[config.mk]
export PLATFORM = ihp-sg13g2
export DESIGN_NAME = ps2_host_tx
export DESIGN_NICKNAME = d
export VERILOG_FILES = /design/src/rtl/ps2_host_tx.sv
export SDC_FILE = /design/constraint.sdc
export NUM_CORES = 1
export LEC_CHECK = 0
export ABC_AREA = 1
export BUFFER_PORTS_ARGS = -buffer_cell sg13g2_buf_2
export CAP_MARGIN = 5
export CORE_MARGIN = 24
export CORE_UTILIZATION = 60
export DETAILED_ROUTE_END_ITERATION = 8
export PLACE_DENSITY = 0.86
export SLEW_MARGIN = 0
export SYNTH_ARGS = -nofsm -noshare
export SYNTH_HDL_FRONTEND = slang
export SYNTH_SLANG_ARGS = --single-unit
[constraint.sdc]
create_clock -name clk_50m -period 2.8 [get_ports clk_50m]
set_clock_uncertainty 0.15 [all_clocks]
set_input_delay 0.56 -clock clk_50m [delete_from_list [all_inputs] [get_ports clk_50m]]
set_output_delay 0.56 -clock clk_50m [all_outputs]
set_load 0.005 [all_outputs]
[src/rtl/ps2_host_tx.sv]
// ----------------------------------------------------------------------------
// ps2_host_tx
//
// Host-to-device PS/2 transmitter. Sends one command byte to the device over
// the shared kclk/kdata lines using open-drain "drive low" enables. The block
// issues the request-to-send sequence (clock inhibit, then data low), shifts
// the byte LSB first, then odd parity and the stop bit on device-generated
// falling clock edges. It then checks the device acknowledge and reports done
// or error.
//
// Ports:
//   clk_50m          in   system clock, all logic on its rising edge
//   rst              in   synchronous reset, active-high
//   tx_data[7:0]     in   byte to send, captured on acceptance
//   tx_valid         in   request to send tx_data
//   tx_ready         out  high in IDLE; accept = tx_valid & tx_ready
//   kclk_in          in   raw PS/2 clock pad (asynchronous)
//   kdata_in         in   raw PS/2 data pad (asynchronous)
//   kclk_drive_low   out  1 = pull kclk low
//   kdata_drive_low  out  1 = pull kdata low
//   busy             out  high whenever not IDLE (receive path must ignore lines)
//   tx_done          out  one-cycle pulse: byte acknowledged, lines idle again
//   tx_err           out  one-cycle pulse: transfer aborted
//   err_code[1:0]    out  abort cause, held until next tx_err
//                         01 start timeout, 10 bit/idle timeout, 11 no ack
// ----------------------------------------------------------------------------
module ps2_host_tx #(
    parameter int INHIBIT_CYC  = 5000,
    parameter int START_TO_CYC = 750000,
    parameter int XFER_TO_CYC  = 100000,
    parameter int FILT         = 8
) (
    input  logic       clk_50m,
    input  logic       rst,
    input  logic [7:0] tx_data,
    input  logic       tx_valid,
    output logic       tx_ready,
    input  logic       kclk_in,
    input  logic       kdata_in,
    output logic       kclk_drive_low,
    output logic       kdata_drive_low,
    output logic       busy,
    output logic       tx_done,
    output logic       tx_err,
    output logic [1:0] err_code
);

    localparam int TMAX_A = (START_TO_CYC > XFER_TO_CYC) ? START_TO_CYC : XFER_TO_CYC;
    localparam int TMAX   = (TMAX_A > INHIBIT_CYC) ? TMAX_A : INHIBIT_CYC;
    localparam int TW     = $clog2(TMAX + 1);
    localparam int FW     = $clog2(FILT + 1);

    typedef enum logic [2:0] {
        S_IDLE,
        S_INHIBIT,
        S_REQ,
        S_SHIFT,
        S_WAIT_IDLE
    } state_t;

    // Input conditioning: 2-flop synchronizer and stability filter per line
    logic [1:0]    r_kclk_sync;
    logic [1:0]    r_kdata_sync;
    logic [FW-1:0] r_kclk_cnt;
    logic [FW-1:0] r_kdata_cnt;
    logic          r_kclk_filt;
    logic          r_kdata_filt;
    logic          r_kclk_filt_d;
    logic          w_kclk_fe;

    always_ff @(posedge clk_50m) begin
        if (rst) begin
            r_kclk_sync   <= 2'b11;
            r_kdata_sync  <= 2'b11;
            r_kclk_cnt    <= '0;
            r_kdata_cnt   <= '0;
            r_kclk_filt   <= 1'b1;
            r_kdata_filt  <= 1'b1;
            r_kclk_filt_d <= 1'b1;
        end else begin
            r_kclk_sync   <= {r_kclk_sync[0], kclk_in};
            r_kdata_sync  <= {r_kdata_sync[0], kdata_in};
            r_kclk_filt_d <= r_kclk_filt;

            // The filtered value only moves after FILT consecutive samples
            // that disagree with it; any agreeing sample restarts the count.
            if (r_kclk_sync[1] == r_kclk_filt) begin
                r_kclk_cnt <= '0;
            end else if (r_kclk_cnt == FW'(FILT - 1)) begin
                r_kclk_filt <= r_kclk_sync[1];
                r_kclk_cnt  <= '0;
            end else begin
                r_kclk_cnt <= r_kclk_cnt + 1'b1;
            end

            if (r_kdata_sync[1] == r_kdata_filt) begin
                r_kdata_cnt <= '0;
            end else if (r_kdata_cnt == FW'(FILT - 1)) begin
                r_kdata_filt <= r_kdata_sync[1];
                r_kdata_cnt  <= '0;
            end else begin
                r_kdata_cnt <= r_kdata_cnt + 1'b1;
            end
        end
    end

    assign w_kclk_fe = r_kclk_filt_d & ~r_kclk_filt;

    // Transfer FSM
    state_t        r_state;
    state_t        w_state_nxt;
    logic [TW-1:0] r_timer;
    logic [TW-1:0] w_timer_nxt;
    logic [3:0]    r_idx;
    logic [3:0]    w_idx_nxt;
    logic          r_seen_fe;
    logic          w_seen_nxt;
    logic          r_kdata_drv;
    logic          w_drv_nxt;
    logic [7:0]    r_byte;
    logic          r_parity;
    logic          w_load;
    logic          r_done;
    logic          w_done_nxt;
    logic          r_err;
    logic          w_err_nxt;
    logic [1:0]    r_err_code;
    logic [1:0]    w_code_nxt;

    always_comb begin
        w_state_nxt = r_state;
        w_timer_nxt = r_timer + 1'b1;
        w_idx_nxt   = r_idx;
        w_seen_nxt  = r_seen_fe;
        w_drv_nxt   = r_kdata_drv;
        w_load      = 1'b0;
        w_done_nxt  = 1'b0;
        w_err_nxt   = 1'b0;
        w_code_nxt  = r_err_code;

        case (r_state)
            S_IDLE: begin
                if (tx_valid) begin
                    w_load      = 1'b1;
                    w_state_nxt = S_INHIBIT;
                    w_timer_nxt = '0;
                end
            end

            S_INHIBIT: begin
                if (r_timer == TW'(INHIBIT_CYC - 1)) begin
                    w_state_nxt = S_REQ;
                    w_timer_nxt = '0;
                end
            end

            S_REQ: begin
                // Data stays low into SHIFT: that is the start bit.
                w_state_nxt = S_SHIFT;
                w_timer_nxt = '0;
                w_idx_nxt   = '0;
                w_seen_nxt  = 1'b0;
                w_drv_nxt   = 1'b1;
            end

            S_SHIFT: begin
                if (w_kclk_fe) begin
                    // Timer counts cycles since the last edge, so the edge
                    // cycle itself is cycle 0 and the next one is 1.
                    w_timer_nxt = TW'(1);
                    w_seen_nxt  = 1'b1;
                    if (r_idx < 4'd8) begin
                        w_drv_nxt = ~r_byte[r_idx[2:0]];
                        w_idx_nxt = r_idx + 4'd1;
                    end else if (r_idx == 4'd8) begin
                        w_drv_nxt = ~r_parity;
                        w_idx_nxt = r_idx + 4'd1;
                    end else if (r_idx == 4'd9) begin
                        w_drv_nxt = 1'b0;
                        w_idx_nxt = r_idx + 4'd1;
                    end else if (!r_kdata_filt) begin
                        w_state_nxt = S_WAIT_IDLE;
                        w_timer_nxt = '0;
                    end else begin
                        w_state_nxt = S_IDLE;
                        w_err_nxt   = 1'b1;
                        w_code_nxt  = 2'b11;
                    end
                end else if (!r_seen_fe && r_timer == TW'(START_TO_CYC - 1)) begin
                    w_state_nxt = S_IDLE;
                    w_err_nxt   = 1'b1;
                    w_code_nxt  = 2'b01;
                end else if (r_seen_fe && r_timer == TW'(XFER_TO_CYC - 1)) begin
                    w_state_nxt = S_IDLE;
                    w_err_nxt   = 1'b1;
                    w_code_nxt  = 2'b10;
                end
            end

            S_WAIT_IDLE: begin
                if (r_kclk_filt && r_kdata_filt) begin
                    w_state_nxt = S_IDLE;
                    w_done_nxt  = 1'b1;
                end else if (r_timer == TW'(XFER_TO_CYC - 1)) begin
                    w_state_nxt = S_IDLE;
                    w_err_nxt   = 1'b1;
                    w_code_nxt  = 2'b10;
                end
            end

            default: begin
                w_state_nxt = S_IDLE;
            end
        endcase
    end

    always_ff @(posedge clk_50m) begin
        if (rst) begin
            r_state    <= S_IDLE;
            r_timer    <= '0;
            r_idx      <= '0;
            r_seen_fe  <= 1'b0;
            r_done     <= 1'b0;
            r_err      <= 1'b0;
            r_err_code <= 2'b00;
        end else begin
            r_state    <= w_state_nxt;
            r_timer    <= w_timer_nxt;
            r_idx      <= w_idx_nxt;
            r_seen_fe  <= w_seen_nxt;
            r_done     <= w_done_nxt;
            r_err      <= w_err_nxt;
            r_err_code <= w_code_nxt;
        end
    end

    // Byte, parity and data-drive bit are only observed while their state is
    // active, so they need no reset.
    always_ff @(posedge clk_50m) begin
        if (w_load) begin
            r_byte   <= tx_data;
            r_parity <= ~^tx_data;
        end
        r_kdata_drv <= w_drv_nxt;
    end

    // Drive enables decode from the registered state, so leaving for IDLE
    // releases both lines on the same edge.
    assign tx_ready        = (r_state == S_IDLE);
    assign busy            = ~tx_ready;
    assign kclk_drive_low  = (r_state == S_INHIBIT) || (r_state == S_REQ);
    assign kdata_drive_low = (r_state == S_REQ) || ((r_state == S_SHIFT) && r_kdata_drv);
    assign tx_done         = r_done;
    assign tx_err          = r_err;
    assign err_code        = r_err_code;

endmodule

# After elaboration in Yosys (flattened, before gate mapping)
# Cells that the tools add are included.
# Widths: inputs -> output; s select.
[word_totals]
wordCells = 133
reg_bits = 57
[op_classes]
n_mux = 57
n_lt_le_gt_ge = 2
n_addsub = 4
n_reduce_logical = 20
bitwise_logic = 8
eq_ne = 25
[ops]
columns = ["cell", "count"]
rows = [
  ["$pmux 20 s4", 1],
  ["$mux 20", 3],
  ["$mux 3", 11],
  ["$mux 1", 22],
  ["$add 20x1->20 const B", 1],
  ["$eq 20x13->1 const B", 1],
  ["$eq 20x17->1 const B", 1],
  ["$eq 20x20->1 const B", 1],
  ["$mux 2", 9],
  ["$mux 4", 4],
  ["$ne 3x3->1 const B", 5],
  ["$pmux 3 s5", 1],
  ["$add 4x1->4 const B", 3],
  ["$ne 2x2->1 const B", 5],
  ["$eq 4x3->1 const B", 2],
  ["$eq 4x4->1 const B", 2],
  ["$ne 4x4->1 const B", 2],
  ["$pmux 4 s2", 1],
  ["$reduce_and 8->1", 1],
  ["$reduce_xnor 8->1", 1],
  ["$not 1->1", 7],
  ["$reduce_and 7->1", 1],
  ["$eq 3x2->1 const B", 2],
  ["$pmux 1 s2", 3],
  ["17 further kinds", 26],
]

# Depth between registers and ports, before layout
# Gate-level depths: netlist (run 1).
[depth]
depth_word = 6
ltp_mapped = 12
mapped_depth_nobuf = 12

# Worst setup path before layout (run 1)
# No wires, ideal clock.
[synth_timing]
path_type = "reg2reg"
startpoint = "register r_timer[0]"
endpoint = "register r_timer[19]"
synth_period_minus_slack_ps = 1694
arrival_ps = 1425
required_ps = 2531
setup_slack_ps = 1106
path_buffers = 0
setup_time_ps = 119
stages_incl_launch_ff = 12
cell_sequence = "dfrbpq_1 nand2_2 nor3_2 nand4_1 nor3_2 nand3_1 nor3_2 nand3_1 nor3_2 nand2_2 nand2_2 nor2b_2"
[synth_via]
elab_chain_len = 3
[synth_rtl]
columns = ["element", "line_no", "text"]
rows = [
  ["start: declaration", "112", "logic [TW-1:0] r_timer;"],
  ["start signal: assignment", "228", "r_timer <= w_timer_nxt;"],
  ["$add 20x1->20 or $eq 20x13->1 (tied branches)", "132, 151", ""],
  ["$mux 20, on equally long branches", "167, 143, 151", ""],
  ["$pmux 20 s4 (*)", "141", "case (r_state)"],
]
# Mark *: on every way between the ends. The rest lies on a longest branch, timed or not.
# A chain may end at the register's enable or synchronous reset.

# Worst setup path in the final report (run 1)
# Same ends and word-level chain as after synthesis.

==> results of run 1 <==
[placed cells by master, fill, tap and decap left out]
cell type,instances
sg13g2_nor2b_1,9
sg13g2_inv_1,54
sg13g2_nor2_1,47
sg13g2_a21oi_1,16
sg13g2_mux2_1,7
sg13g2_nand2_2,3
sg13g2_tiehi,57
sg13g2_nand2b_1,12
sg13g2_a22oi_1,2
sg13g2_buf_8,16
sg13g2_nor3_1,35
sg13g2_and2_1,2
sg13g2_nand2_1,31
sg13g2_buf_4,1
sg13g2_and3_1,2
sg13g2_nor2b_2,1
sg13g2_nand4_1,5
sg13g2_xnor2_1,8
sg13g2_a21o_1,1
sg13g2_nand3_1,9
sg13g2_buf_1,5
sg13g2_buf_2,20
sg13g2_nor3_2,4
sg13g2_xor2_1,1
sg13g2_dfrbpq_1,57
sg13g2_o21ai_1,14
sg13g2_nor4_1,6
[kinds of logic (layout without fill, tap and decap cells)]
family / Yosys count / after routing
and+or+nand+nor: 166 / 166
other: 1 / 57
DFF: 57 / 57
AOI/OAI and AO/OA: 33 / 33
buffers and inverters: 51 / 96
xor gates and xnor gates: 9 / 9
muxes: 7 / 7
[cell usage after synthesis]
master           count  share of area
sg13g2_tiehi         1         0.0014
sg13g2_buf_1         4         0.0057
sg13g2_nor4_1        6          0.013
sg13g2_a21oi_1      16          0.029
sg13g2_inv_1        47          0.050
sg13g2_and2_1        2         0.0036
sg13g2_nand2_2       3         0.0064
sg13g2_dfrbpq_1     57           0.55
sg13g2_nor3_1       35          0.063
sg13g2_nand3_1       9          0.016
sg13g2_nor3_2        4          0.013
sg13g2_nand4_1       5          0.011
sg13g2_nor2b_2       1         0.0025
sg13g2_o21ai_1      14          0.025
sg13g2_a21o_1        1         0.0025
sg13g2_nand2b_1     12          0.021
sg13g2_nand2_1      31          0.044
sg13g2_and3_1        2         0.0050
sg13g2_xnor2_1       8          0.023
sg13g2_nor2b_1       9          0.016
sg13g2_nor2_1       47          0.067
sg13g2_mux2_1        7          0.025
sg13g2_xor2_1        1         0.0029
sg13g2_a22oi_1       2         0.0043
[critical path, stage by stage (launching register included)]
cell	delay (ps)
sg13g2_dfrbpq_1	200
sg13g2_nand2_2	70
sg13g2_nor3_2	120
sg13g2_nand4_1	190
sg13g2_nor3_2	160
sg13g2_nand3_1	190
sg13g2_nor3_2	160
sg13g2_nand3_1	210
sg13g2_nor3_2	200
sg13g2_nand2_2	90
sg13g2_nand2_2	40
sg13g2_nor2b_2	90
[final timing paths]
kind                                     end  slack (ps)  cells after the start
hold / removal    r_kdata_sync[1]$_SDFF_PP1_         120                      1
setup reg to reg      r_timer[19]$_SDFF_PP0_         820                     11
hold reg to reg   r_kdata_sync[1]$_SDFF_PP1_         120                      1
setup / recovery      r_timer[19]$_SDFF_PP0_         820                     11
[sequential cells by signal, indices dropped and copies added (netlist names)]
register,flops
r_seen_fe,1
r_kclk_sync,2
tx_err,1
err_code,2
r_kclk_filt,1
r_kclk_filt_d,1
r_kdata_drv,1
tx_done,1
r_kclk_cnt,4
r_parity,1
r_kdata_filt,1
r_timer,20
r_kdata_cnt,4
r_idx,4
r_byte,8
r_state,3
r_kdata_sync,2
[stage by stage]
stage	hold slack, ps	std cells	cell area (sq um)	util	setup slack [ps]
detailed placement	107	401	5670	0.712	853
finish	115	425	6100	0.766	819
CTS	117	425	6100	0.766	825
global route	122	425	6100	0.766	598
floorplan	94.8	380	5480	-	1110
global placement	105	401	5670	0.712	999
[power groups by stage]
stage,registers (mW),clock network [mW],logic [mW]
6_report,1.28,0.670,0.361
2_1_floorplan,1.27,0,0.263
3_3_place_gp,1.28,0,0.347
5_1_grt,1.29,0.728,0.410
4_1_cts,1.28,0.686,0.361
3_5_place_dp,1.29,0,0.359
[final cells by class]
type / instances / area (sq um) / area share
clock inverter: 7 / 38.1 / 0.00624
multi-input combinational: 215 / 1990 / 0.327
timing repair buffer: 25 / 218 / 0.0357
tie: 57 / 414 / 0.0678
clock buffer: 17 / 392 / 0.0642
inverter: 47 / 256 / 0.0419
sequential: 57 / 2790 / 0.457
[metal layers]
metal | GRT usage | share of wire
Metal2 | 0.160 | 0.55
Metal3 | 0.0881 | 0.40
Metal4 | 0.000471 | 0.043
Metal5 | 0 | 0.0035
==> flow_summary.json, run 1 <==
{
  "result_of_the_run": "finished, violations left",
  "violations": "fanout limit",
  "cts-hold-fix-buffers": 0,
  "clk_transition_reported_paths_ps": 30,
  "die-height_um": 140,
  "comb_power_share": 0.156,
  "yosysWarningCount": 1,
  "portbufs": 20,
  "tightest_slew_ps": 239,
  "largest_net_degree_at_the_start_of_global_routing": 17,
  "pins_over_their_slew_limit": 0,
  "ctsHtreeMaxLevel": 4,
  "timing.critical_path.fanout_max": 4,
  "gp_routability_congestion": 0.494,
  "dp_hpwl_mm": 6.11,
  "count_of_clock_tree_sinks": 57,
  "netSwitchingPower_uw": 480,
  "clockPowerShare": 0.291,
  "nWellTaps": 0,
  "ys_types": 24,
  "cap_violations": 0,
  "period_needed_ps": 1980,
  "synth_comb_area_leader": "simple AND/OR/NAND/NOR gates",
  "grt_util_all_layers": 0.0601,
  "first_global_vias": 2276,
  "synth.mux.area_fraction": 0.0250,
  "grt.overflow.total": 0,
  "total_cts_buffers": 17,
  "fmaxAchievable_mhz": 505,
  "route.detailed.wl_per_inst_um": 18.3,
  "num_rows": 23,
  "final.setup.tns_ps": 0,
  "drive_gt1_frac": 0.106,
  "synthToLayoutAreaGrowth_pct": 20.2,
  "floorplan.io_pins": 21,
  "n_antenna_cell": 0,
  "crit_type": "flip-flop to flip-flop",
  "syn-mean-instance-area_sq_um": 15.7,
  "final_antenna_net_count": 0,
  "final.period_utilization": 0.708,
  "max-slew-margin-rel": 0.904,
  "clock_tree.root_cell": "sg13g2_buf_4",
  "holdCritPathClass": "flip-flop to flip-flop",
  "cell_internal_pwr_mw": 1.83,
  "drt-metal2-wl_mm": 4.29,
  "critical_path.startpoint": "r_timer[0]$_SDFF_PP0_",
  "initialDrtViolationCount": 206,
  "flops_latches_synth": 57,
  "grt_first_pass_wirelength_mm": 13.1,
  "synth_compound_gate_area_share": 0.0604,
  "drc": 0,
  "timing.critical_path.arrival_ps": 2040,
  "final-hold-violation-count": 0,
  "critical_path_required_ps": 2860,
  "r2r_path_start": "r_timer[0]$_SDFF_PP0_",
  "post_synth_xor_area_fraction": 0.0257,
  "net_count_of_the_finished_layout": 433,
  "setup_viol_count_final": 0,
  "start_kind": "flip-flop",
  "cts_repair_resize_count": 0,
  "critical_path.endpoint_type": "flip-flop",
  "hold_path.startpoint": "r_kdata_sync[0]$_SDFF_PP1_",
  "detailroute.wirelength.metal3_mm": 3.12,
  "antenna_found_initial": 0,
  "initial_utilization": 0.637,
  "vdd_drop_max_mv": 3.33,
  "fin_total_pwr_mw": 2.31,
  "power.share.sequential": 0.553,
  "routed_via_density": 5.35,
  "yosys.area_share.simple": 0.282,
  "synth_seq_area_share": 0.550,
  "clock_insertion_delay_at_the_later_pin_of_the_skew_report_ps": 330,
  "cts_tree": "built",
  "routed-wl-metal4_um": 335,
  "number_of_iterations_in_the_first_detailed_routing_pass": 5,
  "number_of_vias_in_the_routed_layout": 2272,
  "cts_setup_buffers": 0,
  "floorplan.die.width_um": 140,
  "drv_fanout": 1,
  "n_fill_cell": 340,
  "unrepaired_setup_endpoints_after_global_routing": "no",
  "routed_wirelength_mm": 7.77,
  "switching_share": 0.208,
  "power.leakage_nw": 153,
  "core-area_sq_um": 7970,
  "post_synth_instance_area_sq_um": 5080,
  "syn_inst": 324,
  "die_area_sq_um": 19600,
  "cts_buffer_depth": 2,
  "pwr_density_cell_nw_per_um2": 378
}
Power figures use the tool's default switching activity.
==> inputs of run 2 (changes only) <==
CORE_UTILIZATION = 59   (was 60)
PLACE_DENSITY = 0.85   (was 0.86)
clock period = 2.04 ns   (was 2.8 ns; I/O delays follow)
==> run 2 against run 1 <==
Net effect: the run still ends with fanout limit unresolved; utilization fell by 0.61 points; first-iteration DRC count fell by 32%; register-to-register slack got worse by 670 ps; clock power rose by 37%; via count rose by 0.53%; die area rose by 1.1%; setup slack got worse by 670 ps; global-route usage fell by 0.23 points; count of clock-buffer cells in the layout did not move; total power rose by 37%; critical path depth did not move; non-clock buffer count rose by 2; largest power group unchanged.
==> flow_summary.json, run 2 (same netlist as run 1, synthesis figures left out) <==
{
  "number_of_iterations_in_the_first_detailed_routing_pass": 4,
  "hold-path-endpoint": "r_kclk_sync[0]$_SDFF_PP1_",
  "final.period_utilization": 0.926,
  "clock_insertion_delay_at_the_later_pin_of_the_skew_report_ps": 330,
  "clock_tree.root_cell": "sg13g2_buf_4",
  "r2r_path_start": "r_timer[0]$_SDFF_PP0_",
  "number_of_vias_in_the_routed_layout": 2284,
  "initialDrtViolationCount": 141,
  "initial_utilization": 0.631,
  "largest_net_degree_at_the_start_of_global_routing": 17,
  "antenna_found_initial": 0,
  "critical_path.max_stage_delay_ps": 200,
  "grt.overflow.total": 0,
  "worstHoldPathCells": 2,
  "reg2reg_to": "r_timer[19]$_SDFF_PP0_",
  "detailroute.wirelength.metal3_mm": 3.16,
  "vdd_drop_max_mv": 3.84,
  "routed_via_density": 5.35,
  "final_cell_count_no_fill": 427,
  "net_count_of_the_finished_layout": 435,
  "cp.buffers_inverters": 0,
  "cap_violations": 0,
  "placed_cell_area_sq_um": 5670,
  "result_of_the_run": "finished, violations left",
  "start_kind": "flip-flop",
  "timing.critical_path.slowest_stage_cell": "sg13g2_dfrbpq_1",
  "floorplan.io_pins": 21,
  "crit_type": "flip-flop to flip-flop",
  "path_cells": "nand2_2 > nor3_2 > nand4_1 > nor3_2 > nand3_1 > nor3_2 > nand3_1 > nor3_2 > nand2_2 > nand2_2 > nor2b_2",
  "timing.critical_path.fanout_max": 4,
  "pwr_density_cell_nw_per_um2": 517,
  "drive_gt1_frac": 0.105,
  "count_of_clock_tree_sinks": 57,
  "total_cts_buffers": 17,
  "cts_repair_resize_count": 0,
  "cts_buffer_depth": 2,
  "final_antenna_net_count": 0,
  "netSwitchingPower_uw": 652,
  "multiInputGateArea_sq_um": 1990,
  "period_needed_ps": 1890,
  "power.leakage_nw": 152,
  "core-area_sq_um": 8050,
  "n_antenna_cell": 0,
  "fin_total_pwr_mw": 3.16,
  "grt_util_all_layers": 0.0577,
  "final_cell_mix": "sg13g2_dfrbpq_1 (57), sg13g2_tiehi (57), sg13g2_inv_1 (54)",
  "final-hold-violation-count": 0,
  "final.setup.tns_ps": 0,
  "comb_power_share": 0.154,
  "dp_hpwl_mm": 5.98,
  "tightest_slew_ps": 267,
  "first_global_vias": 2234,
  "postLayoutCoreUtil": 0.760,
  "cpLargestDelayFamily": "simple AND/OR/NAND/NOR gates",
  "routed_wirelength_mm": 7.74,
  "hold_path.startpoint": "kclk_in",
  "pins_over_their_slew_limit": 0,
  "die-height_um": 141,
  "drv_fanout": 1,
  "n_fill_cell": 359,
  "drc": 0,
  "violations": "fanout limit",
  "floorplan.die.width_um": 141,
  "critical_path.endpoint_type": "flip-flop",
  "unrepaired_setup_endpoints_after_global_routing": "no",
  "portbufs": 20,
  "post-route-cell-area_sq_um": 6120,
  "critical_path_required_ps": 2100,
  "holdCritPathClass": "input port to flip-flop",
  "reg2regPathDepth": 11,
  "top_layer": "Metal5",
  "register_area_sq_um": 2790,
  "dpl.cell_count": 401,
  "setup_viol_count_final": 0,
  "path_common_cell": "sg13g2_nor3_2",
  "gp_routability_congestion": 0.490,
  "drt-metal2-wl_mm": 4.36,
  "fmaxAchievable_mhz": 530,
  "grt_first_pass_wirelength_mm": 12.8,
  "synthToLayoutAreaGrowth_pct": 20.5,
  "num_rows": 23,
  "timing.critical_path.arrival_ps": 1950,
  "power.share.sequential": 0.555,
  "biggestRegsByFlops": "r_timer x20, r_byte x8",
  "route.detailed.wl_per_inst_um": 18.1,
  "ctsHtreeMaxLevel": 4,
  "largest_register_ffs": 20,
  "largest_register": "r_timer",
  "cell_internal_pwr_mw": 2.51,
  "max-slew-margin-rel": 0.894,
  "clockPowerShare": 0.290,
  "clk_transition_reported_paths_ps": 30,
  "reg2reg_setup_slack_ps": 150,
  "switching_share": 0.206,
  "die_area_sq_um": 19800,
  "nWellTaps": 0,
  "routed-wl-metal4_um": 199,
  "cts_tree": "built"
}
==> run 2: changes by cell type in the layout (fill, tap and decap cells not counted), sizes merged <==
cell / before / now
buf: 42 / 44
==> run 2: through the flow <==
stage | setup slack [ps] | hold WS [ps]
floorplan | 346 | 94.8
finish | 152 | 90.1
global route | 8.22 | 67.0
detailed placement | 118 | 111
global placement | 226 | 105
CTS | 119 | 78.4
==> run 2: power by group through the flow <==
stage | combinational, mW | clock, mW | sequential, mW
detailed placement | 0.483 | 0 | 1.77
global placement | 0.475 | 0 | 1.76
finish | 0.487 | 0.918 | 1.76
CTS | 0.485 | 0.937 | 1.76
global route | 0.547 | 0.986 | 1.77
floorplan | 0.362 | 0 | 1.74
==> run 2: repair_timing <==
action	4_1_cts	5_1_grt
hold buffers	0	0
setup buffers	0	2
endpoints found under the setup margin	0	3
==> run 2: how the worst max path moves through the flow <==
stage | end | depth (start not counted) | startpoint | slack (ps)
after global placement | r_timer[19]$_SDFF_PP0_ | 11 | r_timer[0]$_SDFF_PP0_ | 230
after CTS | r_timer[19]$_SDFF_PP0_ | 11 | r_timer[0]$_SDFF_PP0_ | 120
after detailed placement | r_timer[19]$_SDFF_PP0_ | 11 | r_timer[0]$_SDFF_PP0_ | 120
final | r_timer[19]$_SDFF_PP0_ | 11 | r_timer[0]$_SDFF_PP0_ | 150
after floorplan | r_timer[19]$_SDFF_PP0_ | 11 | r_timer[0]$_SDFF_PP0_ | 350
after global routing | r_timer[19]$_SDFF_PP0_ | 11 | r_timer[0]$_SDFF_PP0_ | 8
==> run 2: final cells by class <==
cell class	instances	area share
inverter	47	0.0418
sequential	57	0.456
timing repair buffer	27	0.0380
tie	57	0.0676
multi-input combinational	215	0.326
clock inverter	7	0.00623
clock buffer	17	0.0641
==> run 2: metal layers <==
metal,up-vias,GRT usage
Metal2,991,0.155
Metal3,48,0.0839
Metal1,1243,-
Metal4,2,0.000234
Metal5,-,0
==> inputs of run 3 (changes only) <==
ABC_AREA = not set   (was 1)
SETUP_SLACK_MARGIN = 0.15   (was not set)
==> run 3 against run 2 <==
Net effect: the run still ends with fanout limit unresolved; critical path depth shrank 5; first-iteration DRC count grew 26%; worst hold slack is essentially flat; critical endpoint is now r_timer[18]$_SDFF_PP0_; largest cell class unchanged; largest power group unchanged.
==> flow_summary.json, run 3 <==
{
  "hold-path-endpoint": "r_kclk_sync[0]$_SDFF_PP1_",
  "fmaxAchievable_mhz": 609,
  "pwr_density_cell_nw_per_um2": 439,
  "clock_insertion_delay_at_the_later_pin_of_the_skew_report_ps": 330,
  "portbufs": 20,
  "core-area_sq_um": 8490,
  "postLayoutCoreUtil": 0.727,
  "post_synth_xor_area_fraction": 0.0978,
  "unrepaired_setup_endpoints_after_global_routing": "no",
  "syn-mean-instance-area_sq_um": 17.9,
  "synthDominantCellAreaShare": 0.537,
  "yosys.area_share.simple": 0.233,
  "final.setup.tns_ps": 0,
  "initial_utilization": 0.612,
  "die_area_sq_um": 20100,
  "worstHoldPathCells": 2,
  "result_of_the_run": "finished, violations left",
  "biggestRegsByFlops": "r_timer x20, r_byte x8",
  "drv_fanout": 1,
  "number_of_vias_in_the_routed_layout": 2125,
  "n_fill_cell": 387,
  "power.share.sequential": 0.596,
  "tightest_slew_ps": 310,
  "ys.flop_type": "sg13g2_dfrbpq_1",
  "flops_latches_synth": 57,
  "cts_repair_resize_count": 0,
  "synth_compound_gate_area_share": 0.0531,
  "synth_common_cells": "sg13g2_dfrbpq_1 (57), sg13g2_nor2_1 (39), sg13g2_nand2_1 (21)",
  "yosysWarningCount": 1,
  "first_global_vias": 2192,
  "pins_over_their_slew_limit": 0,
  "clk_transition_reported_paths_ps": 30,
  "critical_path.max_stage_delay_ps": 280,
  "post_synth_instance_area_sq_um": 5200,
  "synthToLayoutAreaGrowth_pct": 18.8,
  "num_rows": 24,
  "comb_power_share": 0.065,
  "routed_wirelength_mm": 7.81,
  "critical_path.endpoint_type": "flip-flop",
  "routed-wl-metal4_um": 222,
  "synth_seq_area_share": 0.537,
  "floorplan.die.width_um": 142,
  "start_kind": "flip-flop",
  "initialDrtViolationCount": 177,
  "route.detailed.wl_per_inst_um": 20.1,
  "reg2reg_to": "r_timer[18]$_SDFF_PP0_",
  "clock_tree.root_cell": "sg13g2_buf_4",
  "drive_gt1_frac": 0.103,
  "power.leakage_nw": 178,
  "routed_via_density": 5.48,
  "cts_tree": "built",
  "switching_share": 0.161,
  "max-slew-margin-rel": 0.876,
  "largest_net_degree_at_the_start_of_global_routing": 17,
  "netSwitchingPower_uw": 436,
  "reg2regPathDepth": 6,
  "holdCritPathClass": "input port to flip-flop",
  "ys_types": 30,
  "floorplan.io_pins": 21,
  "gp_routability_congestion": 0.487,
  "final_antenna_net_count": 0,
  "timing.critical_path.arrival_ps": 1700,
  "n_antenna_cell": 0,
  "reg2reg_setup_slack_ps": 400,
  "cap_violations": 0,
  "violations": "fanout limit",
  "synth_most_common_cell": "sg13g2_dfrbpq_1",
  "cts-hold-fix-buffers": 0,
  "cts_setup_buffers": 0,
  "grt_first_pass_wirelength_mm": 13.1,
  "final_cell_mix": "sg13g2_dfrbpq_1 (57), sg13g2_tiehi (57), sg13g2_nor2_1 (39)",
  "nWellTaps": 0,
  "dp_hpwl_mm": 6.10,
  "timing.critical_path.fanout_max": 6,
  "clockPowerShare": 0.340,
  "drt-metal2-wl_mm": 4.33,
  "timing.critical_path.slowest_stage_cell": "sg13g2_nand4_1",
  "syn_inst": 291,
  "path_cells": "and4_1 > nand4_1 > nor4_1 > nand3_1 > xor2_1 > nor2_2",
  "total_cts_buffers": 17,
  "synth.area.top_cells": "sg13g2_dfrbpq_1 (54%), sg13g2_nor2_1 (5.4%), sg13g2_xor2_1 (5.0%)",
  "vdd_drop_max_mv": 4.01,
  "grt.overflow.total": 0,
  "die-height_um": 142,
  "setup_viol_count_final": 0,
  "drc": 0,
  "r2r_path_start": "r_timer[0]$_SDFF_PP0_",
  "largest_register_ffs": 20,
  "period_needed_ps": 1640,
  "hold_path.startpoint": "kclk_in",
  "crit_type": "flip-flop to flip-flop",
  "cts_buffer_depth": 2,
  "final-hold-violation-count": 0,
  "net_count_of_the_finished_layout": 396,
  "final.period_utilization": 0.805,
  "synth_comb_area_leader": "simple AND/OR/NAND/NOR gates",
  "number_of_iterations_in_the_first_detailed_routing_pass": 4,
  "synth_top_area_cell": "sg13g2_dfrbpq_1",
  "detailroute.wirelength.metal3_mm": 3.25,
  "ctsHtreeMaxLevel": 4,
  "critical_path_required_ps": 2100,
  "count_of_clock_tree_sinks": 57,
  "cell_internal_pwr_mw": 2.27,
  "grt_util_all_layers": 0.0597,
  "largest_register": "r_timer",
  "synth.mux.area_fraction": 0.0461,
  "antenna_found_initial": 0
}
[run 3: how the worst max path moves through the flow]
stage / end / depth (start not counted) / slack [ps] / from
after floorplan: r_timer[19]$_SDFF_PP0_ / 7 / 610 / r_timer[0]$_SDFF_PP0_
after global placement: r_timer[18]$_SDFF_PP0_ / 6 / 530 / r_timer[0]$_SDFF_PP0_
after detailed placement: r_timer[18]$_SDFF_PP0_ / 6 / 440 / r_timer[0]$_SDFF_PP0_
after CTS: busy / 4 / 400 / r_state[0]$_SDFFE_PP0P_
after global routing: r_timer[18]$_SDFF_PP0_ / 6 / 280 / r_timer[1]$_SDFF_PP0_
final: r_timer[18]$_SDFF_PP0_ / 6 / 400 / r_timer[0]$_SDFF_PP0_
[run 3: power groups by stage]
| stage | Clock, mW | Sequential (mW) | Combinational, mW |
|---|---|---|---|
| global placement | 0 | 1.63 | 0.169 |
| floorplan | 0 | 1.62 | 0.136 |
| detailed placement | 0 | 1.63 | 0.173 |
| global route | 0.996 | 1.62 | 0.196 |
| finish | 0.921 | 1.61 | 0.175 |
| CTS | 0.941 | 1.62 | 0.175 |
[run 3: final cells by class]
cell class	count	area, sq um	share of cell area
clock buffer	17	392	0.0635
sequential	57	2790	0.452
timing repair buffer	27	232	0.0376
clock inverter	7	38.1	0.00617
multi-input combinational	210	2230	0.362
inverter	13	70.8	0.0115
tie	57	414	0.0670
[run 3: logic make-up (layout without fill, tap and decap cells)]
family,count (synthesis),count (layout)
mux,11,11
compound gates,29,29
buf+inv,23,64
other cells,1,57
flops,57,57
xor+xnor,35,35
simple gates,135,135
[run 3: through the flow]
step	power [mW]	std cells	hold WS (ps)	worst slack, ps	area [sq um]
6_report	2.71	388	89.6	397	6170
5_1_grt	2.81	388	58.3	280	6170
4_1_cts	2.73	388	76.8	404	6170
3_5_place_dp	1.80	364	127	439	5740
3_3_place_gp	1.80	364	124	533	5740
2_1_floorplan	1.75	347	112	612	5600
[run 3: worst max-delay path, delay by kind of cell, from the launching register on]
family,cells,cell delay (ps)
DFF,1,220
xor gates and xnor gates,1,130
and+or+nand+nor,5,1010
[run 3: layer usage]
layer | vias up | track usage | part of all wire
Metal1 | 1157 | - | -
Metal2 | 920 | 0.156 | 0.56
Metal3 | 48 | 0.0892 | 0.42
Metal4 | 0 | 0.00117 | 0.028
Metal5 | - | 0 | 0
